## src/rtl/serial_word_tx.sv

```systemverilog
// rtl/serial_word_tx.sv - byte-to-serial word framer, MSB first (optional parity: SERIAL_WORD_TX_PARITY_EN)
module serial_word_tx #(
  parameter int WORD_BYTES = 4
) (
  input  logic       clk,
  input  logic       rst,
  input  logic [7:0] load_data,
  input  logic       load_valid,
  output logic       load_ready,
  output logic       ser_out,
  output logic       ser_valid,
  output logic       frame_start,
  output logic       ser_last,
  output logic       busy
);

  localparam int W   = 8 * WORD_BYTES;
  localparam int BCW = $clog2(W);
  localparam logic [3:0] LAST_BYTE = 4'(WORD_BYTES - 1);

`ifdef SERIAL_WORD_TX_PARITY_EN
  typedef enum logic [1:0] {FILL, SHIFT, PAR} state_t;
`else
  typedef enum logic {FILL, SHIFT} state_t;
`endif

  state_t           state;
  logic [3:0]       byte_cnt;
  logic [BCW-1:0]   bit_cnt;
  logic [W-1:0]     word;
  logic [W-1:0]     word_next;

  // Bytes shift in from the bottom, so once the word is complete the first
  // accepted byte sits in the top byte position.
  always_comb begin
    word_next = (word << 8) | W'(load_data);
  end

  // Frame state machine; every output is a register updated here.
  always_ff @(posedge clk) begin
    if (rst) begin
      state       <= FILL;
      byte_cnt    <= '0;
      bit_cnt     <= '0;
      word        <= '0;
      load_ready  <= 1'b1;
      ser_out     <= 1'b0;
      ser_valid   <= 1'b0;
      frame_start <= 1'b0;
      ser_last    <= 1'b0;
      busy        <= 1'b0;
    end else begin
      case (state)
        FILL: begin
          if (load_valid && load_ready) begin
            word <= word_next;
            busy <= 1'b1;
            if (byte_cnt == LAST_BYTE) begin
              // Word complete: the first bit goes out in the very next cycle.
              state       <= SHIFT;
              byte_cnt    <= '0;
              bit_cnt     <= BCW'(W - 1);
              load_ready  <= 1'b0;
              ser_valid   <= 1'b1;
              frame_start <= 1'b1;
              ser_out     <= word_next[W-1];
            end else begin
              byte_cnt <= byte_cnt + 4'd1;
            end
          end
        end
        SHIFT: begin
          frame_start <= 1'b0;
          if (bit_cnt == '0) begin
`ifdef SERIAL_WORD_TX_PARITY_EN
            // Bit 0 just went out; append the even-parity bit as the last frame bit.
            state    <= PAR;
            ser_out  <= ^word;
            ser_last <= 1'b1;
`else
            state      <= FILL;
            load_ready <= 1'b1;
            ser_valid  <= 1'b0;
            ser_out    <= 1'b0;
            ser_last   <= 1'b0;
            busy       <= 1'b0;
`endif
          end else begin
            bit_cnt <= bit_cnt - 1'b1;
            ser_out <= word[bit_cnt - 1'b1];
`ifndef SERIAL_WORD_TX_PARITY_EN
            ser_last <= (bit_cnt == BCW'(1));
`endif
          end
        end
`ifdef SERIAL_WORD_TX_PARITY_EN
        PAR: begin
          state      <= FILL;
          load_ready <= 1'b1;
          ser_valid  <= 1'b0;
          ser_out    <= 1'b0;
          ser_last   <= 1'b0;
          busy       <= 1'b0;
        end
`endif
        default: begin
          state      <= FILL;
          byte_cnt   <= '0;
          load_ready <= 1'b1;
          ser_valid  <= 1'b0;
          ser_out    <= 1'b0;
          ser_last   <= 1'b0;
          busy       <= 1'b0;
        end
      endcase
    end
  end

endmodule

```

## config.mk

```make
export PLATFORM = asap7
export DESIGN_NAME = serial_word_tx
export DESIGN_NICKNAME = d
export VERILOG_FILES = /design/src/rtl/serial_word_tx.sv
export SDC_FILE = /design/constraint.sdc
export NUM_CORES = 1
export LEC_CHECK = 0
export BUFFER_PORTS_ARGS = -buffer_cell BUFx3_ASAP7_75t_R
export CAP_MARGIN = 20
export CELL_PAD_IN_SITES_DETAIL_PLACEMENT = 1
export CELL_PAD_IN_SITES_GLOBAL_PLACEMENT = 1
export CORE_AREA = 1 1 7.3 12.1
export CORNER = BC
export CTS_CLUSTER_DIAMETER = 30
export CTS_CLUSTER_SIZE = 25
export DETAILED_ROUTE_END_ITERATION = 8
export DIE_AREA = 0 0 8.3 13.1
export HOLD_SLACK_MARGIN = 2.0
export PLACE_DENSITY_LB_ADDON = 0.1
export SLEW_MARGIN = 40
export SYNTH_ARGS = -nofsm -noshare
export SYNTH_HDL_FRONTEND = slang
export SYNTH_SLANG_ARGS = --single-unit
```

## constraint.sdc

```tcl
# times in ps, capacitances in fF
create_clock -name clk -period 310 [get_ports clk]
set_input_delay 93 -clock clk [delete_from_list [all_inputs] [get_ports clk]]
set_output_delay 93 -clock clk [all_outputs]
set_load 3 [all_outputs]
```

# --- Yosys cells after proc, flatten, opt, wreduce, memory -nomap -nowiden ---
# Index checks and enable logic that the tools add are counted.
classes:
  n_addsub: 2
  magnitude_cmp: 1
  n_eq_ne: 6
  n_mux: 27
  n_bitwise: 2
  reduce_logical: 7
ops:
  columns: ["cell", "count"]
  rows:
  - ["bitwise OR 32 x 8 -> 32 bit", 1]
  - ["two-way mux 1 bit", 15]
  - ["two-way mux 5 bit", 3]
  - ["one-hot mux 1 bit (2 select lines)", 6]
  - ["one-hot mux 5 bit (2 select lines)", 1]
  - ["less-than comparator 5 x 6 -> 1 bit, second input constant", 1]
  - ["inequality test 2 bit, second input constant", 3]
  - ["AND reduction 2 bit", 3]
  - ["AND reduction 3 bit", 2]
  - ["binary-select mux 1 bit (select 5 bit)", 1]
  - ["equality test 5 x 1 -> 1 bit, second input constant", 1]
  - ["zero test 5 bit", 1]
  - ["subtractor 5 x 1 -> 5 bit, second input constant", 1]
  - ["adder 4 x 1 -> 4 bit, second input constant", 1]
  - ["equality test 4 x 2 -> 1 bit, second input constant", 1]
  - ["two-way mux 4 bit", 1]
  - ["inequality test 2 x 1 -> 1 bit, second input constant", 1]
  - ["logical AND 1 bit", 1]
  - ["NOT 1 bit", 1]
totals:
  reg_bits: 48
  inputBits: 11
  output_inout_bits: 6
  elab_cells: 55

# --- Depth between registers and ports, before layout ---
# Gate-level depths: netlist (run 1).
depth:
  word_depth: 5
  ltp_mapped: 9
  depth_no_buf: 6

# --- Least setup slack after synthesis (run 1) ---
# Ideal clock, no wire load.
synth_timing:
  path_kind: "input port to flip-flop"
  from: "input load_valid"
  to: "register bit_cnt[1]"
  setup_time_ps: 15.0
  arrival_ps: 202.7
  t_required_ps: 295.0
  setup_slack_ps: 92.3
  stages: 6
  n_path_buf: 0
  cell_sequence: "INVx1 OR5x1 AO21x1 OR3x1 AO21x1 INVx1"
synth_between:
  elab_chain_cells: 3
synth_lines:
  columns: ["element", "line", "source"]
  rows:
  - ["start, declared", "8", "input logic load_valid,"]
  - ["logical AND 1 bit", "55", "if (load_valid && load_ready) begin"]
  - ["inequality test 2 bit (no line)", null, null]
  - ["AND reduction 3 bit (no line)", null, null]
  - ["end signal, assigned", "62", "bit_cnt <= BCW'(W - 1);"]
  - ["end signal, assigned", "89", "bit_cnt <= bit_cnt - 1'b1;"]
  - ["end, declared", "29", "logic [BCW-1:0] bit_cnt;"]
# No other way between the ends.
# A chain may end at the register's enable or synchronous reset.

# --- Worst setup path after layout (run 1) ---
layout_timing:
  from: "register bit_cnt[0]"
  to: "register ser_out"
layout_between:
  elab_chain_cells: 5
  word_cells_on_any_way: 6
  classes_between: "1 x add/sub; 4 x mux; 1 x reduce/logical"
layout_lines:
  columns: ["element", "line", "source"]
  rows:
  - ["subtractor 5 x 1 -> 5 bit", "90", "ser_out <= word[bit_cnt - 1'b1];"]
  - ["binary-select mux 1 bit (select 5 bit)", "90", null]
  - ["two-way mux 1 bit (implied by the code)", "90", null]
  - ["two-way mux 1 bit *", "74", "if (bit_cnt == '0) begin"]
  - ["one-hot mux 1 bit (2 select lines) *", "53", "case (state)"]
  - ["end signal, assigned", "66", "ser_out <= word_next[W-1];"]
  - ["end signal, assigned", "90", null]
  - ["end, declared", "10", "output logic ser_out,"]
# Every way passes the cells marked *; elsewhere a longest branch is shown, timed or not. The select of a mux whose other input is x is not followed.

==> results of run 1 <==
## how the worst min path moves through the flow
stage	cells past startpoint	start	slack (ps)	to
floorplan	2	ser_valid	47	ser_valid
global placement	2	ser_valid	49	ser_valid
detailed placement	2	ser_valid	49	ser_valid
CTS	2	ser_valid	50	ser_valid
global route	2	busy	51	busy
finish	2	ser_valid	49	ser_valid
## worst max-delay path, stage by stage (launching register included)
cell and delay [ps]:
DFFHQNx1 70, BUFx3 34, NAND2x1 8, OA211x2 26, OR3x1 20, AO33x2 28, OA211x2 22, AO32x1 22
## stage by stage
step | hold slack (ps) | cell area [µm²] | setup WS [ps]
2_1_floorplan | 47.1 | 33.7 | 92.3
3_3_place_gp | 48.8 | 36.6 | 70.6
3_5_place_dp | 49.3 | 36.6 | 71.7
4_1_cts | 49.7 | 37.4 | 76.7
5_1_grt | 51.3 | 37.4 | 68.6
6_report | 49.3 | 37.4 | 74.3
## layout make-up
class / count / area [µm²]
tap: 80 / 2.33
inverter: 39 / 1.71
fill: 496 / 30.2
timing repair buffer: 23 / 2.13
sequential: 47 / 13.7
multi-input combinational: 159 / 16.7
clock buffer: 8 / 0.889
## synthesized netlist by cell type (2+ instances only)
| master | count | area share [%] |
|---|---|---|
| AND2x2 | 5 | 1.3 |
| OR2x2 | 5 | 1.3 |
| AO21x1 | 8 | 2.1 |
| AOI21x1 | 2 | 0.69 |
| AND4x1 | 2 | 0.61 |
| NAND2x1 | 43 | 11 |
| AO221x1 | 3 | 1.3 |
| AND3x1 | 3 | 0.78 |
| OA211x2 | 47 | 16 |
| AOI211x1 | 4 | 2.1 |
| BUFx2 | 15 | 3.2 |
| NOR2x1 | 9 | 2.3 |
| INVx1 | 39 | 5.1 |
| OR3x1 | 6 | 1.6 |
| XNOR2x2 | 3 | 1.4 |
| DFFHQNx1 | 47 | 41 |
| OA21x2 | 9 | 2.7 |
| AND5x1 | 2 | 0.69 |
## where the power goes
part           switching [mW]  internal (mW)
logic                  0.0412         0.0476
registers              0.0134          0.246
clock network          0.0731         0.0688
total                   0.128          0.363
## metal layers
| metal | vias to the layer above | GRT usage, % |
|---|---|---|
| M7 | - | 0 |
| M6 | 0 | 0 |
| M5 | 0 | 2.39 |
| M4 | 12 | 1.78 |
| M3 | 42 | 16.3 |
| M2 | 1201 | 14.2 |
| M1 | 916 | - |
## cell families (layout without fill, tap and decap cells)
family          Yosys count  after routing  synth area share (%)
buf+inv                  57             70                  9.78
xor+xnor                  5              5                  2.42
flops                    47             47                  40.7
compound gates           76             76                  26.3
simple gates             78             78                  20.8
==> results by group, run 1 <==
Synthesis
  – Warnings, synthesis: 1
  – Synthesized cell area: 33.7 µm²
  – Register area share after synthesis: 40.7%
  – Asr flop ratio synth: 0%
  – Syn Nets: 274
  – Unique cell type count in the Yosys netlist: 29
  – Most used DFF post-synth: DFFHQNx1
  – FF+latch count, synth: 47
  – Syn Area/Cell: 0.128 µm²
  – Post-Synthesis Cells: 263

Pwr
  – Leak: 23.7 nW
  – Final Power: 0.490 mW
  – Power density cells: 13100 nW/µm²
  – Max IR drop VDD: 3180 µV

Routing
  – Wire length per cell: 1.64 µm
  – DRC viols: 0
  – Top sig layer: M5
  – M3 wire length: 324 µm
  – ANT nets after route: 0
  – WL M2: 225 µm
  – DRT iter0 DRCs: 55
  – Via count: 2171
  – Routed wl M4: 21 µm
  – WL final: 584 µm
  – Via density: 6.10
  – Drt pass-1 iters: 2

Critical path
  – Crit path DAT: 278 ps
  – CP endpoint kind: register
  – CP startpoint: bit_cnt[0]
  – R2r worst-path depth: 7
  – Critical path peak fanout: 15
  – Worst Path Required: 352 ps
  – Crit path capture: ser_out
  – Reg-to-reg critical path startpoint: bit_cnt[0]
  – Worst setup path category: register to register
  – Crit start category: register
  – R2r setup slk: 74 ps
  – R2r endpoint: ser_out

GRT
  – Vias in the first global route: 2091
  – GRT Resource Usage Total: 7.18%
  – Gr ovfl total: 0
  – Largest net degree at the start of global routing: 43
  – First-pass GRT wire length: 976 µm

Layout
  – Biggest register: word
  – Commonest cells after routing, fill and taps aside: OA211x2, DFFHQNx1, NAND2x1
  – Fin cells: 356
  – Area grow syn2layout: 11.2%
  – Max reg flops: 31
  – Layout cell share with drive strength beyond 1: 37.3%
  – Final Util: 55.3%
  – Nets@finish: 286
  – Largest registers: word (31), bit_cnt (5), byte_cnt (4)
  – Diode count: 0

Floorplan
  – Initial core utilization: 49.8%
  – Chip height: 13.1 µm
  – # rows: 40
  – Die Footprint: 109 µm²
  – IO Pins: 17
  – Die X: 8.30 µm
  – Core box area: 67.7 µm²

Placed design
  – Detailed Place HPWL: 429 µm
  – GP Congestion: 0.505
  – Inst Count DP: 348
  – Port bufs: 16

STA
  – Count of pins over their slew limit: 0
  – Final Hold Fails: 0
  – Fmax: 4240 MHz
  – RSZ-0062 raised after global routing: false
  – Post-route setup TNS: 0 ps
  – Setup-failing EPs final: 0
  – Tcrit/Tclk final: 76.0%
  – Slew headroom: 75.9%
  – Min cycle time layout: 236 ps
  – Worst-Margin Slew: 77.1 ps
  – Max Clock Skew: 2.59 ps

Clock tree
  – CTS tree: built
  – Root Buffer: BUFx4
  – Reg clk slew, reported paths: 18 ps
  – PostCTS Resize Cnt: 0
  – TritonCTS Sinks: 47
  – CTS buffer count: 5
  – CTS Buffer Depth: 2
  – Clock Latency Late Sink: 43 ps
  – H-tree levels: 2
  – Post-cts hold buffer count: 0
  – Post-CTS Setup Bufs: 0

Outcome
  – Outcome: completed

Hold path
  – Min-delay worst type: register to register

Flow run
  – Max-cap violations: 0
(Power assumes the default switching activity.)
==> run 2: changes to the inputs <==
ABC_AREA = 1   (was unset)
CORE_AREA = 1 1 7.6 12.7   (was 1 1 7.3 12.1)
DIE_AREA = 0 0 8.6 13.7   (was 0 0 8.3 13.1)
clock period = 240 ps   (was 310 ps; I/O delays follow)
==> results by group, run 2 <==
Outcome
  – Outcome: completed

Critical path
  – Critical path peak fanout: 9
  – Max stage delay on crit path: 68 ps
  – Crit-path cells: INVx3 > OR4x1 > NAND2x1 > OAI21x1 > AOI21x1 > OAI21x1 > AOI21x1
  – Crit path DAT: 238 ps
  – Reg-to-reg critical path startpoint: bit_cnt[0]
  – Critical path's top delay family: flip-flops
  – Crit start category: register
  – CP endpoint kind: register
  – Worst Path Required: 274 ps
  – Slowest CP cell: DFFHQNx1
  – Worst setup path category: register to register
  – CP Buf/Inv Count: 1
  – CP startpoint: bit_cnt[0]

Hold path
  – Min-delay worst type: register to register
  – Worst Hold Launch: load_ready

Placed design
  – Port bufs: 16
  – GP Congestion: 0.518
  – Detailed Place HPWL: 507 µm

Pwr
  – Leak: 21.2 nW
  – Final Power: 0.684 mW
  – Power density cells: 17100 nW/µm²
  – Max IR drop VDD: 7760 µV

STA
  – Count of pins over their slew limit: 0
  – Final Hold Fails: 0
  – RSZ-0062 raised after global routing: false
  – Post-route setup TNS: 0 ps
  – Fmax: 4910 MHz
  – Max Clock Skew: 2.73 ps
  – Slew headroom: 75.6%
  – Worst-Margin Slew: 77.9 ps
  – Min cycle time layout: 204 ps
  – Hold Slack: 36.3 ps
  – Tcrit/Tclk final: 84.9%
  – Setup-failing EPs final: 0

GRT
  – Vias in the first global route: 2238
  – Gr ovfl total: 0
  – GRT Resource Usage Total: 7.41%
  – Largest net degree at the start of global routing: 34
  – First-pass GRT wire length: 1110 µm

Floorplan
  – Die Footprint: 118 µm²
  – IO Pins: 17
  – Chip height: 13.7 µm
  – Initial core utilization: 47.7%
  – Core box area: 75.9 µm²
  – Die X: 8.60 µm
  – # rows: 43

Synthesis
  – Warnings, synthesis: 1
  – Asr flop ratio synth: 0%
  – FF+latch count, synth: 48
  – Unique cell type count in the Yosys netlist: 26
  – Synthesized cell area: 36.2 µm²
  – Syn Nets: 277
  – Commonest cells post-synth: DFFHQNx1, AOI21x1, NOR2x1
  – Syn Area/Cell: 0.136 µm²
  – Register area share after synthesis: 38.7%
  – Top cell type's share of synthesized area: 38.7%
  – Most common cell in the netlist: DFFHQNx1
  – Post-Synthesis Cells: 266
  – Synth area leader: DFFHQNx1
  – Most used DFF post-synth: DFFHQNx1
  – Synth area leaders: DFFHQNx1, AOI21x1, NOR2x1

Layout
  – Area grow syn2layout: 10.5%
  – Largest registers: word (32), bit_cnt (5), byte_cnt (4)
  – Commonest cells after routing, fill and taps aside: DFFHQNx1, AOI21x1, NOR2x1
  – Final Util: 52.7%
  – Biggest register: word
  – Nets@finish: 289
  – Max reg flops: 32
  – Diode count: 0
  – Layout cell share with drive strength beyond 1: 18.3%
  – Commonest non-fill, non-tap cell in the layout: DFFHQNx1

Clock tree
  – Reg clk slew, reported paths: 22 ps
  – H-tree levels: 2
  – Clock Latency Late Sink: 44 ps
  – Root Buffer: BUFx4
  – Post-CTS Setup Bufs: 0
  – TritonCTS Sinks: 48
  – PostCTS Resize Cnt: 0
  – CTS Buffer Depth: 2
  – CTS tree: built
  – Post-cts hold buffer count: 0
  – CTS buffer count: 5

Flow run
  – Max-cap violations: 0

Routing
  – DRT iter0 DRCs: 56
  – Drt pass-1 iters: 4
  – WL final: 678 µm
  – DRC viols: 0
  – ANT nets after route: 0
  – Via density: 6.17
  – M3 wire length: 390 µm
  – WL M2: 245 µm
  – Via count: 2253
  – Routed wl M4: 23 µm
  – Wire length per cell: 1.86 µm
==> run 2: cell types whose count changed after synthesis, sizes merged, moves of 4 or more <==
cell	delta
AO21	+22
NAND2	-22
OR3	-6
NOR3	+18
OR2	-5
INV	-18
OA21	-6
OA211	-38
AND2	-4
OAI21	+6
NOR2	+27
AOI21	+36
==> run 2: worst reg2reg max path: cells and delay by family, from the launching register on <==
kind                   cells  stage delay (ps)
AO/OA/AOI/OAI              4               44
buffers and inverters      1               27
flip-flops                 1               68
AND/OR/NAND/NOR            2               55
==> run 2: area by class of cell <==
class / instances / area [µm²]
Clock inverter: 2 / 0.190
Timing Repair Buffer: 23 / 2.13
Multi-Input combinational cell: 179 / 19.2
Sequential cell: 48 / 14.0
Clock buffer: 6 / 0.948
Tap cell: 86 / 2.51
Inverter: 21 / 0.977
Fill cell: 519 / 35.9
==> run 2: path summary, 6_finish.rpt <==
check                to  slack, ps  depth (start not counted)
max             ser_out         36                          7
min          load_ready         36                          1
max reg2reg     ser_out         36                          7
min reg2reg  load_ready         36                          1
==> run 2: layer usage <==
layer	GRT usage, %	vias to the layer above	part of all wire [%]
M1	-	923	-
M2	14.1	1262	36
M3	17.0	51	58
M4	1.72	17	3.4
M5	2.81	0	2.9
M6	0	0	0
M7	0	-	0
==> run 2: cells by family after synthesis <==
group	count (synthesis)	share of synthesized area (%)
flops	48	38.7
compound gates	93	28.1
simple gates	84	24.2
buf+inv	39	8.18
xor+xnor	2	0.886
==> run 2: power breakdown <==
part | switching (mW) | internal (mW)
Sequential | 0.0252 | 0.324
Combinational | 0.0660 | 0.0462
Clock | 0.111 | 0.112
==> run 2: per-stage QoR <==
step                      setup WS [ps]  std cells  instance area (µm²)
after CTS                          37.0        365                 40.0
after global routing               29.0        365                 40.0
after floorplan                    56.3        266                 36.2
after detailed placement           37.7        357                 38.9
after global placement             37.7        357                 38.9
final                              36.2        365                 40.0
==> run 3: changes to the inputs <==
clock period = 195 ps   (was 240 ps; I/O delays follow)
==> results by group, run 3 (same netlist as run 2, synthesis figures left out) <==
Outcome
  – Outcome: completed

Pwr
  – Leak: 22.8 nW
  – Power density cells: 20600 nW/µm²
  – Pint: 0.610 mW
  – Comb power frac: 17.4%
  – Switching Share: 28.0%
  – Reg power frac: 50.5%
  – Max IR drop VDD: 7860 µV
  – Psw: 0.238 mW
  – Clock power share: 32.1%

Routing
  – Via count: 2262
  – Drt pass-1 iters: 2
  – WL final: 703 µm
  – ANT nets after route: 0
  – DRT iter0 DRCs: 53
  – Via density: 6.02
  – Wire length per cell: 1.87 µm
  – DRC viols: 0

Clock tree
  – Post-CTS Setup Bufs: 0
  – CTS buffer count: 5
  – Post-cts hold buffer count: 0
  – Root Buffer: BUFx4
  – CTS tree: built
  – Reg clk slew, reported paths: 21 ps
  – PostCTS Resize Cnt: 0
  – H-tree levels: 2
  – TritonCTS Sinks: 48
  – CTS Buffer Depth: 2
  – Clock Latency Late Sink: 43 ps

Layout
  – Post-Layout Inst Area: 41.2 µm²
  – Diode count: 0
  – Nets@finish: 300
  – Max reg flops: 32
  – Biggest register: word
  – Filler Cell Count: 541
  – Largest registers: word (32), bit_cnt (5), byte_cnt (4)
  – Commonest non-fill, non-tap cell in the layout: DFFHQNx1
  – Area grow syn2layout: 13.8%
  – Layout cell share with drive strength beyond 1: 21.4%
  – FF+latch area: 14.0 µm²
  – Commonest cells after routing, fill and taps aside: DFFHQNx1, AOI21x1, NOR2x1
  – Multi-input gate area: 19.2 µm²

STA
  – Tcrit/Tclk final: 93.9%
  – Post-route setup TNS: 0 ps
  – Hold Slack: 32.0 ps
  – Min cycle time layout: 183 ps
  – Final Hold Fails: 0
  – Count of pins over their slew limit: 0
  – Slew headroom: 82.9%
  – Setup-failing EPs final: 0
  – Worst-Margin Slew: 54.7 ps
  – Fmax: 5460 MHz
  – RSZ-0062 raised after global routing: false
  – Max Clock Skew: 2.53 ps

GRT
  – GRT Resource Usage Total: 7.61%
  – Largest net degree at the start of global routing: 25
  – Gr ovfl total: 0
  – M3 usage: 17.8%
  – Vias in the first global route: 2280
  – Grt M2 use: 14.4%
  – Grt M4 use: 1.54%
  – First-pass GRT wire length: 1130 µm
  – Grt peak-use layer: M3

Placed design
  – Post-placement cell area: 40.1 µm²
  – GP Congestion: 0.545
  – Port bufs: 16
  – Detailed Place HPWL: 550 µm

Floorplan
  – IO Pins: 17
  – # rows: 43
  – Chip height: 13.7 µm
  – Die Footprint: 118 µm²
  – Die X: 8.60 µm
  – Core box area: 75.9 µm²
  – Initial core utilization: 47.7%

Critical path
  – Crit start category: register
  – Crit-path cells: BUFx6f > NAND2x1 > NOR2x1 > NOR2x1 > AOI21x1 > OAI21x1 > AOI21x1 > OAI21x1 > AOI21x1
  – Crit path DAT: 217 ps
  – Worst setup path category: register to register
  – Critical path peak fanout: 15
  – Top cell by count, worst path: AOI21x1
  – Worst Path Required: 229 ps
  – Slowest CP cell: DFFHQNx1
  – Max stage delay on crit path: 56 ps
  – CP Buf/Inv Count: 1
  – Critical path's top delay family: flip-flops
  – CP endpoint kind: register

Hold path
  – Min-delay worst type: input pin to register

Flow run
  – Max-cap violations: 0
## run 3: final cells by class
class / instances / area share, %
clock buffer: 8 / 2.76
inverter: 21 / 2.37
multi-input combinational: 179 / 46.7
sequential: 48 / 34.0
tap: 86 / 6.09
timing repair buffer: 34 / 8.07
## run 3: per-layer routing
layer  vias up  wire, µm
M7           -         0
M6           0         0
M1         945         -
M4          19        25
M5           0        19
M3          58       414
M2        1240       245
## run 3: final timing paths
kind | end | cells past startpoint | from | slack [ps]
worst max-delay path | ser_out | 9 | bit_cnt[1] | 12
worst min register to register | load_ready | 1 | load_ready | 36
worst min-delay path | word[3] | 2 | load_data[3] | 32
worst max register to register | ser_out | 9 | bit_cnt[1] | 12
## run 3: power by group through the flow
stage	registers, mW	logic [mW]	clock network (mW)
after floorplan	0.437	0.129	0
after global placement	0.443	0.147	0
after detailed placement	0.443	0.148	0
after CTS	0.429	0.149	0.275
after global routing	0.430	0.155	0.284
final	0.428	0.148	0.272
## run 3: worst register-to-register path: stages, from the launching register on
cell and delay [ps]:
DFFHQNx1 56, BUFx6f 27, NAND2x1 21, NOR2x1 12, NOR2x1 11, AOI21x1 11, OAI21x1 8, AOI21x1 11
OAI21x1 9, AOI21x1 9
## run 3: through the flow
step	power [mW]	cells	util, %	worst slack [ps]
3_3_place_gp	0.590	368	52.8	13.1
5_1_grt	0.869	376	54.3	5.65
2_1_floorplan	0.566	266	-	17.0
3_5_place_dp	0.591	368	52.8	9.23
4_1_cts	0.853	376	54.3	12.1
6_report	0.848	376	54.3	12.0
